===== config.mk =====
export PLATFORM = ihp-sg13g2
export DESIGN_NAME = cursor_stepper
export DESIGN_NICKNAME = d
export VERILOG_FILES = /design/src/rtl/cursor_stepper.sv
export SDC_FILE = /design/constraint.sdc
export NUM_CORES = 1
export LEC_CHECK = 0
export BUFFER_PORTS_ARGS = -buffer_cell sg13g2_buf_2
export CAP_MARGIN = 20
export CORE_MARGIN = 20
export CORE_UTILIZATION = 55
export CTS_CLUSTER_DIAMETER = 100
export DETAILED_ROUTE_END_ITERATION = 10
export PLACE_DENSITY_LB_ADDON = 0.1
export SETUP_SLACK_MARGIN = 0.05
export SYNTH_ARGS = -nofsm -noshare
export SYNTH_HDL_FRONTEND = slang
export SYNTH_SLANG_ARGS = --single-unit

===== constraint.sdc =====
create_clock -name clock -period 1.5 [get_ports clock]
set_clock_uncertainty 0.15 [all_clocks]
set_input_delay 0.15 -clock clock [delete_from_list [all_inputs] [get_ports clock]]
set_output_delay 0.15 -clock clock [all_outputs]
set_load 0.1 [all_outputs]

===== src/rtl/cursor_stepper.sv =====
// cursor_stepper: steps a paint cursor once per tick and plots a BRUSH x BRUSH square.
// Define CURSOR_WRAP_EN to wrap the cursor at canvas edges instead of clamping.
module cursor_stepper #(
    parameter int X_W    = 8,
    parameter int Y_W    = 7,
    parameter int X_MAX  = 159,
    parameter int Y_MAX  = 119,
    parameter int X_INIT = 80,
    parameter int Y_INIT = 60,
    parameter int BRUSH  = 2
) (
    input  logic           clock,
    input  logic           resetN,
    input  logic           tick,
    input  logic           up,
    input  logic           down,
    input  logic           left,
    input  logic           right,
    input  logic           pen_down,
    input  logic [2:0]     colour_in,
    output logic [X_W-1:0] x,
    output logic [Y_W-1:0] y,
    output logic           plot,
    output logic [X_W-1:0] plot_x,
    output logic [Y_W-1:0] plot_y,
    output logic [2:0]     plot_colour,
    output logic           busy
);
    typedef enum logic [1:0] {IDLE, MOVE, PAINT} state_t;

    localparam logic [X_W-1:0] XM     = X_W'(X_MAX);
    localparam logic [Y_W-1:0] YM     = Y_W'(Y_MAX);
    localparam logic [X_W:0]   XM_W   = (X_W+1)'(X_MAX);
    localparam logic [Y_W:0]   YM_W   = (Y_W+1)'(Y_MAX);
    localparam logic [1:0]     B_LAST = 2'(BRUSH - 1);
`ifdef CURSOR_WRAP_EN
    localparam logic [X_W-1:0] X_UNDER = XM;
    localparam logic [X_W-1:0] X_OVER  = '0;
    localparam logic [Y_W-1:0] Y_UNDER = YM;
    localparam logic [Y_W-1:0] Y_OVER  = '0;
`else
    localparam logic [X_W-1:0] X_UNDER = '0;
    localparam logic [X_W-1:0] X_OVER  = XM;
    localparam logic [Y_W-1:0] Y_UNDER = '0;
    localparam logic [Y_W-1:0] Y_OVER  = YM;
`endif

    state_t         state_q;
    logic [X_W-1:0] x_q, x_d, px_q;
    logic [Y_W-1:0] y_q, y_d, py_q;
    logic           up_q, down_q, left_q, right_q, pen_q;
    logic [2:0]     col_q, pc_q;
    logic [1:0]     i_q, j_q;
    logic           last_q, plot_q, busy_q;
    logic [X_W:0]   sx;
    logic [Y_W:0]   sy;

    always_comb begin
        x_d = x_q;
        y_d = y_q;
        if (left_q && !right_q)
            x_d = (x_q == '0) ? X_UNDER : x_q - X_W'(1);
        else if (right_q && !left_q)
            x_d = (x_q == XM) ? X_OVER : x_q + X_W'(1);
        if (up_q && !down_q)
            y_d = (y_q == '0) ? Y_UNDER : y_q - Y_W'(1);
        else if (down_q && !up_q)
            y_d = (y_q == YM) ? Y_OVER : y_q + Y_W'(1);
    end

    // One bit wider than the canvas so an off-canvas brush pixel is never aliased
    assign sx = {1'b0, x_q} + {{(X_W-1){1'b0}}, i_q};
    assign sy = {1'b0, y_q} + {{(Y_W-1){1'b0}}, j_q};

    always_ff @(posedge clock or negedge resetN) begin
        if (!resetN) begin
            state_q <= IDLE;
            x_q     <= X_W'(X_INIT);
            y_q     <= Y_W'(Y_INIT);
            up_q    <= 1'b0;
            down_q  <= 1'b0;
            left_q  <= 1'b0;
            right_q <= 1'b0;
            pen_q   <= 1'b0;
            col_q   <= '0;
            i_q     <= '0;
            j_q     <= '0;
            last_q  <= 1'b0;
            plot_q  <= 1'b0;
            px_q    <= '0;
            py_q    <= '0;
            pc_q    <= '0;
            busy_q  <= 1'b0;
        end else begin
            unique case (state_q)
                IDLE: begin
                    if (tick) begin
                        up_q    <= up;
                        down_q  <= down;
                        left_q  <= left;
                        right_q <= right;
                        pen_q   <= pen_down;
                        col_q   <= colour_in;
                        i_q     <= '0;
                        j_q     <= '0;
                        last_q  <= 1'b0;
                        busy_q  <= 1'b1;
                        state_q <= MOVE;
                    end
                end
                MOVE: begin
                    x_q <= x_d;
                    y_q <= y_d;
                    if (pen_q) begin
                        state_q <= PAINT;
                    end else begin
                        busy_q  <= 1'b0;
                        state_q <= IDLE;
                    end
                end
                PAINT: begin
                    if (last_q) begin
                        plot_q  <= 1'b0;
                        busy_q  <= 1'b0;
                        state_q <= IDLE;
                    end else begin
                        plot_q <= (sx <= XM_W) && (sy <= YM_W);
                        px_q   <= sx[X_W-1:0];
                        py_q   <= sy[Y_W-1:0];
                        pc_q   <= col_q;
                        if (i_q == B_LAST) begin
                            i_q <= '0;
                            if (j_q == B_LAST)
                                last_q <= 1'b1;
                            else
                                j_q <= j_q + 2'd1;
                        end else begin
                            i_q <= i_q + 2'd1;
                        end
                    end
                end
                default: state_q <= IDLE;
            endcase
        end
    end

    assign x           = x_q;
    assign y           = y_q;
    assign plot        = plot_q;
    assign plot_x      = px_q;
    assign plot_y      = py_q;
    assign plot_colour = pc_q;
    assign busy        = busy_q;
endmodule


Word-level counts from Yosys, hierarchy flattened
Index checks and enable logic that the tools add are counted.
{ "word_totals": {"wordCells": 95, "reg_bits": 50, "inputBits": 11, "out_inout_bits": 35} }
{ "classes": {"n_lt_le_gt_ge": 2, "addsub": 8, "reduce_logical": 25, "n_mux": 30, "bitwise": 1, "eq_ne": 12} }
{ "op_table": {"columns": ["op", "n"], "rows": [
  ["8-bit 2-to-1 mux", 4],
  ["7-bit 2-to-1 mux", 4],
  ["2-bit 2-to-1 mux", 9],
  ["2-bit != test, second input constant", 6],
  ["2-bit AND reduction", 6],
  ["8-bit by 2-bit adder with 9-bit output", 1],
  ["9-bit by 8-bit less-or-equal comparator with 1-bit output, second input constant", 1],
  ["7-bit by 2-bit adder with 8-bit output", 1],
  ["8-bit by 1-bit adder with 8-bit output, second input constant", 1],
  ["8-bit equality test, second input constant", 1],
  ["8-bit by 7-bit less-or-equal comparator with 1-bit output, second input constant", 1],
  ["8-bit logical NOT", 1],
  ["1-bit 2-to-1 mux", 8],
  ["2-bit case mux with 2 select lines", 2],
  ["8-bit by 1-bit subtractor with 8-bit output, second input constant", 1],
  ["7-bit by 1-bit adder with 7-bit output, second input constant", 1],
  ["7-bit equality test, second input constant", 1],
  ["7-bit logical NOT", 1],
  ["7-bit by 1-bit subtractor with 7-bit output, second input constant", 1],
  ["2-bit by 1-bit equality test with 1-bit output, second input constant", 3],
  ["2-bit case mux with 3 select lines", 1],
  ["2-bit nonzero test", 3],
  ["1-bit logical AND", 5],
  ["5-bit AND reduction", 1],
  ["other kinds (10)", 14]
]} }

Depth between registers and ports, before layout
Gate-level depths: netlist of the first run.
{ "depth": {"word_depth": 5, "mapped_depth": 7} }

Worst setup path after synthesis of the first run
Ideal clock, no wire load.
{ "synth_path": {"path_type": "reg-to-reg", "start": "register y_q[0] (netlist: y[0])", "end": "register y_q[6] (netlist: y[6])", "path_slack_ps": -59, "path_stages_with_launch": 7, "arrival_ps": 1288, "required_time_ps": 1228, "path_cell_list": "dfrbpq_1 buf_4 nand2_1 nor4_2 nand2b_1 a21oi_1 a21o_1"} }
{ "synth_between": {"elab_chain_len": 4, "word_cells_on_any_way": 8, "classes_between": "add/sub (2); eq/ne (1); mux (4); reduce/logical (1)"} }
{ "synth_rtl": {"columns": ["item", "line", "rtl"], "rows": [
  ["start: declaration", "50", "logic [Y_W-1:0] y_q, y_d, py_q;"],
  ["start signal: assignment", "79", "y_q <= Y_W'(Y_INIT);"],
  ["start signal: assignment", "113", "y_q <= y_d;"],
  ["7-bit by 1-bit adder with 7-bit output or 7-bit equality test (tied branches)", "68", "y_d = (y_q == YM) ? Y_OVER : y_q + Y_W'(1);"],
  ["7-bit 2-to-1 mux", "68", null],
  ["7-bit 2-to-1 mux", "67", "else if (down_q && !up_q)"],
  ["7-bit 2-to-1 mux (*)", "65", "if (up_q && !down_q)"]
]} }
Every way passes the cells marked *; elsewhere a longest branch is shown, timed or not. The select of a mux whose other input is x is not followed.
A chain may end at the register's enable or synchronous reset.

Final worst setup path of the first run
{ "layout_path": {"start": "register left_q", "end": "register x_q[5] (netlist: x[5])"} }
{ "layout_between": {"elab_chain_len": 4, "word_cells_on_any_way": 6, "classes_between": "mux (1); reduce/logical (5)"} }
{ "layout_rtl": {"columns": ["item", "line", "rtl"], "rows": [
  ["start: declaration", "51", "logic up_q, down_q, left_q, right_q, pen_q;"],
  ["start signal: assignment", "100", "left_q <= left;"],
  ["1-bit logical NOT", "63", "else if (right_q && !left_q)"],
  ["1-bit logical AND", "63", null],
  ["2-bit nonzero test (no line)", null, null],
  ["2-bit AND reduction (no line)", null, null],
  ["end signal: assignment", "78", "x_q <= X_W'(X_INIT);"],
  ["end: declaration", "49", "logic [X_W-1:0] x_q, x_d, px_q;"]
]} }
Several ways; a longest one is shown, not always the timed one.

==> parameters.txt, run 1 <==
Parameter                              Value

Run status
  Result of the run    completed

Global route
  Global-route wire length before repair    14,850 um
  Overall Global Routing Usage    0.06690
  Remaining global-route overflow    0
  Number of global-route vias before repair    2,517
  Number of antenna violations at the first check in global routing    0
  Maximum number of pins on one net before global-route repair    9

Routing
  Iteration-0 DRC count of the detailed router    161
  Number of antenna-violating nets in the routed design    0
  Router iterations before antenna repair    4
  Number of vias in the routed layout    about 2,400
  Total routed wirelength    9186 um
  Number of DRC violations after detailed routing    0
  Via density per instance    roughly 6
  Avg WL per Cell    22.74 um

Clocking
  Post-cts sizing count    0
  Clk sink count    50
  Max Root-Sink Buffers    2
  Clock insertion delay at the later pin of the skew report    230 ps
  Deepest level of the CTS H-tree    3
  Clk pin slew, worst setup/hold paths    50 ps
  TritonCTS buffer count    9
  CTS root buffer    sg13g2_buf_4
  Clock tree from TritonCTS    done

Yosys
  Count of warnings emitted by yosys    1
  Sequential share of the synthesized area    0.4676
  Count of cell types in the netlist    33
  Compound-cell area share of the yosys netlist    0.1597
  Multiplexer fraction of the synthesized cell area    0.04849
  Post-synthesis instance total    313
  Post-synthesis share of cell area spent on and, or, nand and nor gates    0.2248
  Post-synthesis net count    324
  Cell area after synthesis    roughly 0.0052 sq mm
  Main combinational cell family by area after synthesis    simple AND/OR/NAND/NOR gates
  Synthesized area per cell    16.74 sq um
  Xor/xnor cell area share of the yosys netlist    0.04434
  Number of register bits inferred by synthesis    50

Setup path
  Required time at the endpoint of the critical path    1450 ps
  End of the worst register-to-register path    x[5]$_DFFE_PN0P_
  Launching point of the worst reg2reg path    left_q$_DFFE_PN0P_
  Worst reg-to-reg setup slack    approximately 170 ps
  Worst Path Class, Setup    reg -> reg
  Critical path destination    x[5]$_DFFE_PN0P_
  Cell depth of the worst flop-to-flop path    5
  Endpoint type of the worst setup path    flop
  Maximum fanout encountered on the critical timing path    7
  CP Data Arrival Time    1280 ps
  Critical Path Start    left_q$_DFFE_PN0P_
  Kind of start point of the critical path    flop

Layout
  # nets final    410
  Antenna diodes    0
  Most frequent cells in the layout    47 x sg13g2_buf_2, 45 x sg13g2_o21ai_1, 45 x sg13g2_dfrbpq_1
  Synthesis-to-layout area growth    15.00%
  Non-filler instance count after layout    404
  Most common cell after layout, fill and taps aside    sg13g2_buf_2
  Count of fill cells added during filler insertion    460
  Fraction of layout cells with a size suffix above 1    0.1782

Timing
  Setup Total Neg Slack    0 ps
  Relative slew margins    0.8522
  Ratio of final minimum period to clock period    0.8856
  Worst Max-Slew Pin Slew    about 370 ps
  Final-report hold violation count    0
  Unrepaired setup endpoints after global routing    false
  Count of final max-slew check failures    0
  Fmax achieved    752.8 MHz
  PnR worst setup slack    171.6 ps
  Number of max-fanout violations in the final report    0
  Min cycle time layout    1328 ps
  Number of endpoints failing setup at the final stage    0
  Worst hold slack    134.3 ps

Pwr
  Internal power consumption    3653 uW
  Proportion of total power due to net switching    0.4345
  Clk network pwr share    0.084
  Sequential group share of total power    0.440
  Cell Pwr Density    1072 mW/mm^2
  Max IR drop VDD    10,980 uV
  Switch Pwr    around 2800 uW
  Power share of the combinational group    0.475
  Static leakage power    0.2279 uW

Floorplan
  Overall die width    between 100 and 150 um
  Starting density of the core    0.5717
  Boundary pin count    46
  Area of the die    0.01893 sq mm
  Chip height    137.6 um
  Placeable core region    0.009163 sq mm
  Tap cell count    0
  Standard-cell row count    25

Min path
  Tightest Hold Check Type    reg -> reg

Placement
  Detailed placer's ending HPWL    7166 um
  Port Buf Inserts    45
  Final Wtd Congestion    ~0.51
  Pre-CTS worst setup slack    218.0 ps
  Cell count after placement    roughly 380

Flow run
  Max Cap Violations    0
## cell usage after synthesis
library cell      n  area share
sg13g2_nor4_2     4       0.017
sg13g2_nand2b_1  16       0.028
sg13g2_a22oi_1    4      0.0083
sg13g2_and4_1     1      0.0028
sg13g2_nand3_1   11       0.019
sg13g2_a21o_1    11       0.027
sg13g2_a21oi_2    2      0.0055
sg13g2_nor2b_2    2      0.0048
sg13g2_buf_16     1      0.0087
sg13g2_nand2_1   21       0.029
sg13g2_dfrbpq_1  50        0.47
sg13g2_buf_8      3       0.014
sg13g2_and3_1     2      0.0048
sg13g2_nor4_1     4      0.0083
sg13g2_nor2_1    16       0.022
sg13g2_a21oi_1   19       0.033
sg13g2_buf_1      2      0.0028
sg13g2_a221oi_1   3      0.0083
sg13g2_nor2b_1    6       0.010
sg13g2_nand3b_1   5       0.012
sg13g2_nor3_1    14       0.024
sg13g2_or3_1      5       0.012
sg13g2_mux2_1    14       0.048
sg13g2_xnor2_1   16       0.044
sg13g2_and2_1     5      0.0087
sg13g2_o21ai_1   45       0.078
sg13g2_or4_1      1      0.0028
sg13g2_inv_1     12       0.012
sg13g2_nor3_2     1      0.0031
sg13g2_or2_1      6       0.010
sg13g2_buf_4      2      0.0055
sg13g2_buf_2      7       0.012
sg13g2_nand2b_2   2      0.0055
## flip-flops by register name, summed over array words and instances (netlist names), 2 cells and up
name         count
plot_x           8
x                8
plot_y           7
y                7
col_q            3
plot_colour      3
i_q              2
j_q              2
state_q          2
## cell families after synthesis
logic type	Yosys count
AOI/OAI and AO/OA	84
xor gates and xnor gates	16
buffers and inverters	27
DFF	50
muxes	14
and+or+nand+nor	122
## per-stage QoR
| step | utilization | total power (uW) | area, sq um |
|---|---|---|---|
| floorplan | - | 5395 | 5247 |
| global placement | 0.6210 | 5912 | 5690 |
| detailed placement | 0.6210 | 5940 | 5690 |
| CTS | 0.6574 | 6504 | 6024 |
| global route | 0.6574 | 6774 | 6024 |
| finish | 0.6574 | 6460 | 6024 |
## worst max-delay path: stages, from the launching register on
cell and delay, ps:
sg13g2_dfrbpq_1 230, sg13g2_nor2b_2 190, sg13g2_o21ai_1 240, sg13g2_nor3_1 180
sg13g2_a22oi_1 120, sg13g2_a22oi_1 90
## metal layers
layer   wire length, um  GRT usage  vias to the layer above  part of all wire
Metal2             4585     0.1609                     1077              0.50
Metal1                -          -                     1317                 -
Metal3             4412     0.1124                       43              0.48
Metal5                0          0                        -                 0
Metal4              188          0                        0             0.020
## power by group through the flow
stage / combinational (uW) / sequential [uW] / clock, uW
floorplan: 1510 / 3890 / 0
global placement: 3050 / 2870 / 0
detailed placement: 3060 / 2880 / 0
CTS: 3090 / 2850 / 560
global route: 3270 / 2900 / 608
finish: 3070 / 2840 / 544
## how the worst min path moves through the flow
stage	from	end	slack [ps]	depth (start not counted)
6_report	plot_x[4]$_DFFE_PN0P_	plot_x[4]$_DFFE_PN0P_	130	2
5_1_grt	plot_y[2]$_DFFE_PN0P_	plot_y[2]$_DFFE_PN0P_	150	2
4_1_cts	plot_x[0]$_DFFE_PN0P_	plot_x[0]$_DFFE_PN0P_	140	2
3_5_place_dp	plot_x[0]$_DFFE_PN0P_	plot_x[0]$_DFFE_PN0P_	130	2
3_3_place_gp	plot_x[4]$_DFFE_PN0P_	plot_x[4]$_DFFE_PN0P_	120	2
2_1_floorplan	resetN	busy$_DFFE_PN0P_	100	0
## area by class of cell
cell class	count	area [sq um]	area share
Clock buffer	10	137.9	0.02289
Clock inverter	6	32.66	0.005422
Inverter	12	65.32	0.01084
Multi-Input combinational cell	236	2500	0.4151
Sequential cell	50	2459	0.4081
Timing Repair Buffer	90	829.2	0.1377
## what timing repair did
| item | CTS | global route |
|---|---|---|
| setup buffers | 0 | 0 |
| hold buffers | 10 | 0 |
| endpoints found under the hold margin | 10 | 0 |
No activity file was read; power rests on OpenSTA's default activity.
==> inputs of run 2 (changes only) <==
--- a/config.mk
+++ b/config.mk
@@ -5,10 +5,13 @@
 export SDC_FILE = /design/constraint.sdc
 export NUM_CORES = 1
 export LEC_CHECK = 0
+export ABC_AREA = 1
 export BUFFER_PORTS_ARGS = -buffer_cell sg13g2_buf_2
 export CAP_MARGIN = 20
+export CELL_PAD_IN_SITES_DETAIL_PLACEMENT = 1
+export CELL_PAD_IN_SITES_GLOBAL_PLACEMENT = 2
 export CORE_MARGIN = 20
-export CORE_UTILIZATION = 55
+export CORE_UTILIZATION = 36
 export CTS_CLUSTER_DIAMETER = 100
 export DETAILED_ROUTE_END_ITERATION = 10
 export PLACE_DENSITY_LB_ADDON = 0.1
==> run 2 against run 1 <==
Compared with the run above: routed wire length grew 12%; first-iteration DRC count decreased by 44%; utilization is 21 points lower; clock power shrank 1%; worst hold slack worse by 37 ps; sequential share of layout area up 1.0 points; critical path depth increased by 2; register-to-register slack got worse by 20 ps; via count up 1.8%; cell area down 2.3%; synthesized cell count up 11%; clock-buffer cell count shrank 1; highest routed layer unchanged.
==> parameters.txt, run 2 <==
Parameter                              Value

Run status
  Result of the run    completed (unchanged)

Global route
  Maximum number of pins on one net before global-route repair    9 (unchanged)
  Number of global-route vias before repair    2,734 (was 2,517)
  Number of antenna violations at the first check in global routing    0 (unchanged)
  Overall Global Routing Usage    0.05901 (was 0.06690)
  Remaining global-route overflow    0 (unchanged)
  Global-route wire length before repair    16,500 um (was 14,850 um)

Routing
  Iteration-0 DRC count of the detailed router    90 (was 161)
  Metal2 wire length    5147 um (was 4585 um)
  Routed Metal3 length    5124 um (was 4412 um)
  Avg WL per Cell    23.24 um (was 22.74 um)
  Amount of wire on Metal4 after detailed routing    23 um (was 188 um)
  Total routed wirelength    10,290 um (was 9186 um)
  Number of vias in the routed layout    2,480 (was 2,437)
  Number of DRC violations after detailed routing    0 (unchanged)
  Router iterations before antenna repair    4 (unchanged)
  Via density per instance    5.598 (was 6.032)
  Number of antenna-violating nets in the routed design    0 (unchanged)

Clocking
  Max Root-Sink Buffers    2 (unchanged)
  Deepest level of the CTS H-tree    3 (unchanged)
  Clock insertion delay at the later pin of the skew report    230 ps (about the same)
  Clock tree from TritonCTS    done (unchanged)
  Clk pin slew, worst setup/hold paths    50 ps (about the same)
  CTS root buffer    sg13g2_buf_4 (unchanged)
  TritonCTS buffer count    9 (unchanged)
  Clk sink count    50 (unchanged)

Layout
  Synthesis-to-layout area growth    18.97% (was 15.00%)
  # nets final    450 (was 410)
  Most frequent cells in the layout    62 x sg13g2_nand2_1, 55 x sg13g2_inv_1, 54 x sg13g2_buf_2 (was 47 x sg13g2_buf_2, 45 x sg13g2_o21ai_1, 45 x sg13g2_dfrbpq_1)
  Fraction of layout cells with a size suffix above 1    0.2009 (was 0.1782)
  Non-filler instance count after layout    443 (was 404)
  Antenna diodes    0 (unchanged)
  Most common cell after layout, fill and taps aside    sg13g2_nand2_1 (was sg13g2_buf_2)

Setup path
  Kind of start point of the critical path    flop (unchanged)
  Required time at the endpoint of the critical path    1450 ps (about the same)
  Worst Path Class, Setup    reg -> reg (unchanged)
  Cell class contributing the biggest share of worst-path delay    simple AND/OR/NAND/NOR gates (was compound AO/OA/AOI/OAI gates)
  Crit-path cells    nand2_2 -> o21ai_1 -> nand3_1 -> buf_1 -> o21ai_1 -> nand3_1 -> o21ai_1 (was nor2b_2 -> o21ai_1 -> nor3_1 -> a22oi_1 -> a22oi_1)
  Dominant cell type by count on the critical path    sg13g2_o21ai_1 (was sg13g2_a22oi_1)
  CP Data Arrival Time    1300 ps (was 1280 ps)
  Worst reg-to-reg setup slack    150 ps (was 170 ps)
  Slowest cell on the critical path    sg13g2_dfrbpq_2 (was sg13g2_o21ai_1)
  Endpoint type of the worst setup path    flop (unchanged)
  Launching point of the worst reg2reg path    y[0]$_DFFE_PN0P_ (was left_q$_DFFE_PN0P_)
  Cell depth of the worst flop-to-flop path    7 (was 5)
  End of the worst register-to-register path    plot_y[5]$_DFFE_PN0P_ (was x[5]$_DFFE_PN0P_)
  Maximum fanout encountered on the critical timing path    7 (unchanged)
  Worst stage delay on the critical path    240 ps (about the same)
  Crit path buffers/inverters    1 (was 0)

Placement
  Port Buf Inserts    45 (unchanged)
  Cell count after placement    418 (was 378)
  Detailed placer's ending HPWL    8294 um (was 7166 um)
  Final Wtd Congestion    0.5021 (was 0.5068)

Yosys
  Post-synthesis instance total    346 (was 313)
  Top cells by instance count after synthesis    63 x sg13g2_nand2_1, 50 x sg13g2_dfrbpq_1, 49 x sg13g2_inv_1 (was 50 x sg13g2_dfrbpq_1, 45 x sg13g2_o21ai_1, 21 x sg13g2_nand2_1)
  Synthesized area per cell    14.29 sq um (was 16.74 sq um)
  Cell type contributing the most total cell area after synthesis    sg13g2_dfrbpq_1 (unchanged)
  Cell area after synthesis    0.004946 sq mm (was 0.005238 sq mm)
  Compound-cell area share of the yosys netlist    0.1320 (was 0.1597)
  Library cell with the highest instance count after synthesis    sg13g2_nand2_1 (was sg13g2_dfrbpq_1)
  Sequential share of the synthesized area    0.4952 (was 0.4676)
  Multiplexer fraction of the synthesized cell area    0.007337 (was 0.04849)
  Post-synthesis share of cell area spent on and, or, nand and nor gates    0.2689 (was 0.2248)
  Post-synthesis net count    357 (was 324)
  Synth area leaders    sg13g2_dfrbpq_1 50%, sg13g2_nand2_1 9.2%, sg13g2_o21ai_1 7.0%, sg13g2_nor2_1 5.4%, sg13g2_inv_1 5.4% (was sg13g2_dfrbpq_1 47%, sg13g2_o21ai_1 7.8%, sg13g2_mux2_1 4.8%, sg13g2_xnor2_1 4.4%, sg13g2_a21oi_1 3.3%)
  Main combinational cell family by area after synthesis    simple AND/OR/NAND/NOR gates (unchanged)
  Proportion of netlist area held by the largest area contributor    0.4952 (was 0.4676)
  Count of warnings emitted by yosys    1 (unchanged)
  Xor/xnor cell area share of the yosys netlist    0.02348 (was 0.04434)
  Count of cell types in the netlist    29 (was 33)
  Number of register bits inferred by synthesis    50 (unchanged)
  Most used flip-flop cell after synthesis    sg13g2_dfrbpq_1 (unchanged)

Floorplan
  Chip height    157.2 um (was 137.6 um)
  Boundary pin count    46 (unchanged)
  Area of the die    0.02472 sq mm (was 0.01893 sq mm)
  Standard-cell row count    30 (was 25)
  Tap cell count    0 (unchanged)
  Placeable core region    0.01323 sq mm (was 0.009163 sq mm)
  Overall die width    157.2 um (was 137.6 um)
  Starting density of the core    0.3739 (was 0.5717)

Timing
  Fmax achieved    742.9 MHz (was 752.8 MHz)
  Ratio of final minimum period to clock period    0.8974 (was 0.8856)
  Count of final max-slew check failures    0 (unchanged)
  Number of endpoints failing setup at the final stage    0 (unchanged)
  Unrepaired setup endpoints after global routing    true (was false)
  Min cycle time layout    1346 ps (was 1328 ps)
  Relative slew margins    0.9119 (was 0.8522)
  Worst Max-Slew Pin Slew    220.9 ps (was 370.6 ps)
  Setup Total Neg Slack    0 ps (unchanged)
  Number of max-fanout violations in the final report    0 (unchanged)
  Final-report hold violation count    0 (unchanged)

Min path
  Worst hold path endpoint    busy$_DFFE_PN0P_ (was plot_x[4]$_DFFE_PN0P_)
  WHS Path Cells    4 (was 2)
  Hold_sp    tick (was plot_x[4]$_DFFE_PN0P_)
  Tightest Hold Check Type    in -> reg (was reg -> reg)

Flow run
  Max Cap Violations    0 (unchanged)

Pwr
  Static leakage power    0.4458 uW (was 0.2279 uW)
  Cell Pwr Density    1117 mW/mm^2 (was 1072 mW/mm^2)
  Max IR drop VDD    10,700 uV (was 10,980 uV)
## run 2: cell type report
class                   instances  area [sq um]
clock buffers                   9         130.6
clock inverters                 6         32.66
fillers                       953          7343
inverters                      50         277.6
multi-input cells             239          2156
flip-flops and latches         50          2462
repair buffers                 89         825.6
## run 2: cell families after synthesis
| family | count (synthesis) |
|---|---|
| and+or+nand+nor | 160 |
| AOI/OAI and AO/OA | 69 |
| buffers and inverters | 57 |
| DFF | 50 |
| xor gates and xnor gates | 8 |
| muxes | 2 |
## run 2: layer usage
| layer | track usage | vias up | share of wire |
|---|---|---|---|
| Metal1 | - | 1353 | - |
| Metal2 | 0.1333 | 1121 | 0.50 |
| Metal3 | 0.1055 | 6 | 0.50 |
| Metal4 | 0 | 0 | 0.0022 |
| Metal5 | 0 | - | 0 |
## run 2: worst register-to-register path, delay by kind of cell (launching register included)
kind                   cells  stage delay [ps]
and+or+nand+nor            3              360
AOI/OAI and AO/OA          3              330
DFF                        1              240
buffers and inverters      1              130
## run 2: worst max path at each step
stage | startpoint | depth (start not counted) | slack [ps] | endpoint
4_1_cts | state_q[1]$_DFFE_PN0P_ | 8 | 50 | x[6]$_DFFE_PN1P_
3_5_place_dp | state_q[1]$_DFFE_PN0P_ | 8 | 70 | x[6]$_DFFE_PN1P_
2_1_floorplan | x[7]$_DFFE_PN0P_ | 7 | 90 | x[3]$_DFFE_PN0P_
5_1_grt | y[0]$_DFFE_PN0P_ | 9 | 30 | plot$_DFFE_PN0P_
6_report | y[0]$_DFFE_PN0P_ | 7 | 150 | plot_y[5]$_DFFE_PN0P_
3_3_place_gp | state_q[1]$_DFFE_PN0P_ | 8 | 70 | x[6]$_DFFE_PN1P_
## run 2: power breakdown
group / switching [uW] / total, uW / internal [uW]
combinational: 2400 / 3160 / 759
sequential: 285 / 2870 / 2590
clock: 303 / 537 / 234
## run 2: metrics by stage
stage	instance area, sq um	utilization	power [uW]	hold WS, ps	setup slack [ps]
2_1_floorplan	4959	-	5310	97.01	91.95
3_3_place_gp	5545	0.4192	6054	132.8	65.57
3_5_place_dp	5545	0.4192	6076	132.3	74.43
4_1_cts	5855	0.4427	6636	90.57	51.07
5_1_grt	5884	0.4449	6978	103.7	33.24
6_report	5884	0.4449	6571	97.06	153.9
## run 2: timing repair
item | in CTS | in global routing
endpoints found under the hold margin | 9 | 0
endpoints found under the setup margin | 0 | 7
setup buffers | 0 | 1
hold buffers | 9 | 0
resized for setup | 0 | 5
==> inputs of run 3 (changes only) <==
==> constraint.sdc (replaced) <==
create_clock -name clock -period 1.48 [get_ports clock]
set_clock_uncertainty 0.15 [all_clocks]
set_input_delay 0.148 -clock clock [delete_from_list [all_inputs] [get_ports clock]]
set_output_delay 0.148 -clock clock [all_outputs]
set_load 0.1 [all_outputs]
==> run 3 against run 2 <==
Compared with the run above: critical path type unchanged; sequential share of layout area is 0.78 points lower; via count is 0.93% higher; global-route usage is 0.094 points higher; register-to-register slack hardly changed; critical endpoint unchanged; final cell count is 2.3% higher.
==> parameters.txt, run 3 (same netlist as run 2, synthesis figures left out) <==
Parameter                              Value

Run status
  Result of the run    completed (unchanged)

Setup path
  Kind of start point of the critical path    flop (unchanged)
  CP Data Arrival Time    1280 ps (was 1300 ps)
  Launching point of the worst reg2reg path    y[0]$_DFFE_PN0P_ (unchanged)
  Maximum fanout encountered on the critical timing path    7 (unchanged)
  Worst reg-to-reg setup slack    160 ps (was 150 ps)
  End of the worst register-to-register path    plot_y[5]$_DFFE_PN0P_ (unchanged)
  Cell depth of the worst flop-to-flop path    8 (was 7)
  Cell class contributing the biggest share of worst-path delay    compound AO/OA/AOI/OAI gates (was simple AND/OR/NAND/NOR gates)
  Dominant cell type by count on the critical path    sg13g2_o21ai_1 (unchanged)
  Worst stage delay on the critical path    240 ps (about the same)
  Crit-path cells    nand2_2 -> o21ai_1 -> nand3_1 -> buf_2 -> buf_1 -> o21ai_1 -> nand3_1 -> o21ai_1 (was nand2_2 -> o21ai_1 -> nand3_1 -> buf_1 -> o21ai_1 -> nand3_1 -> o21ai_1)
  Endpoint type of the worst setup path    flop (unchanged)
  Required time at the endpoint of the critical path    1440 ps (was 1450 ps)
  Crit path buffers/inverters    2 (was 1)
  Slowest cell on the critical path    sg13g2_dfrbpq_2 (unchanged)
  Worst Path Class, Setup    reg -> reg (unchanged)

Routing
  Number of antenna-violating nets in the routed design    0 (unchanged)
  Router iterations before antenna repair    4 (unchanged)
  Avg WL per Cell    23.38 um (was 23.24 um)
  Iteration-0 DRC count of the detailed router    70 (was 90)
  Via density per instance    5.525 (was 5.598)
  Total routed wirelength    10,590 um (was 10,290 um)
  Number of vias in the routed layout    2,503 (was 2,480)
  Number of DRC violations after detailed routing    0 (unchanged)

Clocking
  Clk pin slew, worst setup/hold paths    50 ps (about the same)
  TritonCTS buffer count    9 (unchanged)
  Clk sink count    50 (unchanged)
  Clock insertion delay at the later pin of the skew report    240 ps (was 230 ps)
  Clock tree from TritonCTS    done (unchanged)
  Max Root-Sink Buffers    2 (unchanged)
  CTS root buffer    sg13g2_buf_4 (unchanged)
  Deepest level of the CTS H-tree    3 (unchanged)

Layout
  # nets final    460 (was 450)
  Final design instance area without fill    0.005997 sq mm (was 0.005884 sq mm)
  Post-layout utilization of the core    0.4534 (was 0.4449)
  Most frequent cells in the layout    62 x sg13g2_nand2_1, 55 x sg13g2_inv_1, 54 x sg13g2_buf_2 (unchanged)
  Most common cell after layout, fill and taps aside    sg13g2_nand2_1 (unchanged)
  Synthesis-to-layout area growth    21.24% (was 18.97%)
  Count of fill cells added during filler insertion    988 (was 953)
  Fraction of layout cells with a size suffix above 1    0.2053 (was 0.2009)
  Antenna diodes    0 (unchanged)

Min path
  Tightest Hold Check Type    in -> reg (unchanged)
  Worst hold path endpoint    last_q$_DFFE_PN0P_ (was busy$_DFFE_PN0P_)
  WHS Path Cells    4 (unchanged)
  Hold_sp    tick (unchanged)

Floorplan
  Area of the die    0.02472 sq mm (unchanged)
  Starting density of the core    0.3739 (unchanged)
  Placeable core region    0.01323 sq mm (unchanged)
  Standard-cell row count    30 (unchanged)
  Overall die width    157.2 um (unchanged)
  Chip height    157.2 um (unchanged)
  Tap cell count    0 (unchanged)
  Boundary pin count    46 (unchanged)

Timing
  Setup Total Neg Slack    0 ps (unchanged)
  Worst Max-Slew Pin Slew    254.9 ps (was 220.9 ps)
  Min cycle time layout    1318 ps (was 1346 ps)
  Ratio of final minimum period to clock period    0.8907 (was 0.8974)
  Worst hold slack    138.1 ps (was 97.06 ps)
  Number of endpoints failing setup at the final stage    0 (unchanged)
  Unrepaired setup endpoints after global routing    true (unchanged)
  Relative slew margins    0.8984 (was 0.9119)
  Number of max-fanout violations in the final report    0 (unchanged)
  Final-report hold violation count    0 (unchanged)
  Count of final max-slew check failures    0 (unchanged)
  Fmax achieved    758.6 MHz (was 742.9 MHz)

Global route
  Number of global-route vias before repair    2,749 (was 2,734)
  Overall Global Routing Usage    0.05995 (was 0.05901)
  Global-route wire length before repair    16,890 um (was 16,500 um)
  Number of antenna violations at the first check in global routing    0 (unchanged)
  Maximum number of pins on one net before global-route repair    9 (unchanged)
  Remaining global-route overflow    0 (unchanged)

Pwr
  Static leakage power    0.4326 uW (was 0.4458 uW)
  Max IR drop VDD    18,770 uV (was 10,700 uV)
  Cell Pwr Density    1126 mW/mm^2 (was 1117 mW/mm^2)

Flow run
  Max Cap Violations    0 (unchanged)

Placement
  Port Buf Inserts    45 (unchanged)
  Area after detailed placement    0.005530 sq mm (was 0.005545 sq mm)
  Detailed placer's ending HPWL    8148 um (was 8294 um)
  Final Wtd Congestion    0.5009 (was 0.5021)
run 3: changes by cell type in the layout (fill, tap and decap cells not counted):
cell,change
sg13g2_buf_1,+7
sg13g2_buf_4,+1
sg13g2_buf_8,+2
sg13g2_nor2_1,-2
sg13g2_nor2_2,+2
sg13g2_nor3_1,+1
sg13g2_nor3_2,-1
run 3: how the worst max path moves through the flow:
| stage | startpoint | end | depth (start not counted) |
|---|---|---|---|
| after floorplan | x[7]$_DFFE_PN0P_ | x[3]$_DFFE_PN0P_ | 7 |
| after global placement | y[0]$_DFFE_PN0P_ | plot$_DFFE_PN0P_ | 9 |
| after detailed placement | y[0]$_DFFE_PN0P_ | plot$_DFFE_PN0P_ | 9 |
| after CTS | y[0]$_DFFE_PN0P_ | plot$_DFFE_PN0P_ | 9 |
| after global routing | y[0]$_DFFE_PN0P_ | plot$_DFFE_PN0P_ | 9 |
| final | y[0]$_DFFE_PN0P_ | plot_y[5]$_DFFE_PN0P_ | 8 |
run 3: worst register-to-register path: stages, from the launching register on:
cell,delay (ps)
sg13g2_dfrbpq_2,240
sg13g2_nand2_2,80
sg13g2_o21ai_1,180
sg13g2_nand3_1,110
sg13g2_buf_2,100
sg13g2_buf_1,100
sg13g2_o21ai_1,90
sg13g2_nand3_1,90
sg13g2_o21ai_1,50
run 3: area by class of cell:
type                    count  area (sq um)  area share
flip-flops and latches     50          2462      0.4106
multi-input cells         239          2156      0.3595
repair buffers             99         938.0      0.1564
inverters                  50         277.6     0.04629
clock buffers               9         130.6     0.02179
clock inverters             6         32.66    0.005446
run 3: power breakdown:
part | switching [uW] | total [uW] | internal, uW
clock | 313 | 550 | 237
sequential | 296 | 2920 | 2620
combinational | 2460 | 3280 | 825
run 3: per-stage QoR:
step | setup slack, ps | cells | total power (uW)
after floorplan | 71.95 | 346 | 5382
after global placement | 69.06 | 411 | 6134
after detailed placement | 81.38 | 411 | 6157
after CTS | 61.43 | 434 | 6737
after global routing | 22.21 | 453 | 7175
final | 161.7 | 453 | 6750
run 3: timing repair:
| action | CTS | global route |
|---|---|---|
| setup endpoints to repair | 0 | 12 |
| hold buffers | 8 | 1 |
| setup buffers | 0 | 18 |
| gates resized for setup | 0 | 6 |
| endpoints found under the hold margin | 8 | 1 |
run 3: layer usage:
layer	wire, um	vias up	GRT usage
Metal5	0	-	0
Metal4	33	0	0
Metal3	5069	6	0.1035
Metal2	5487	1129	0.1402
Metal1	-	1368	-
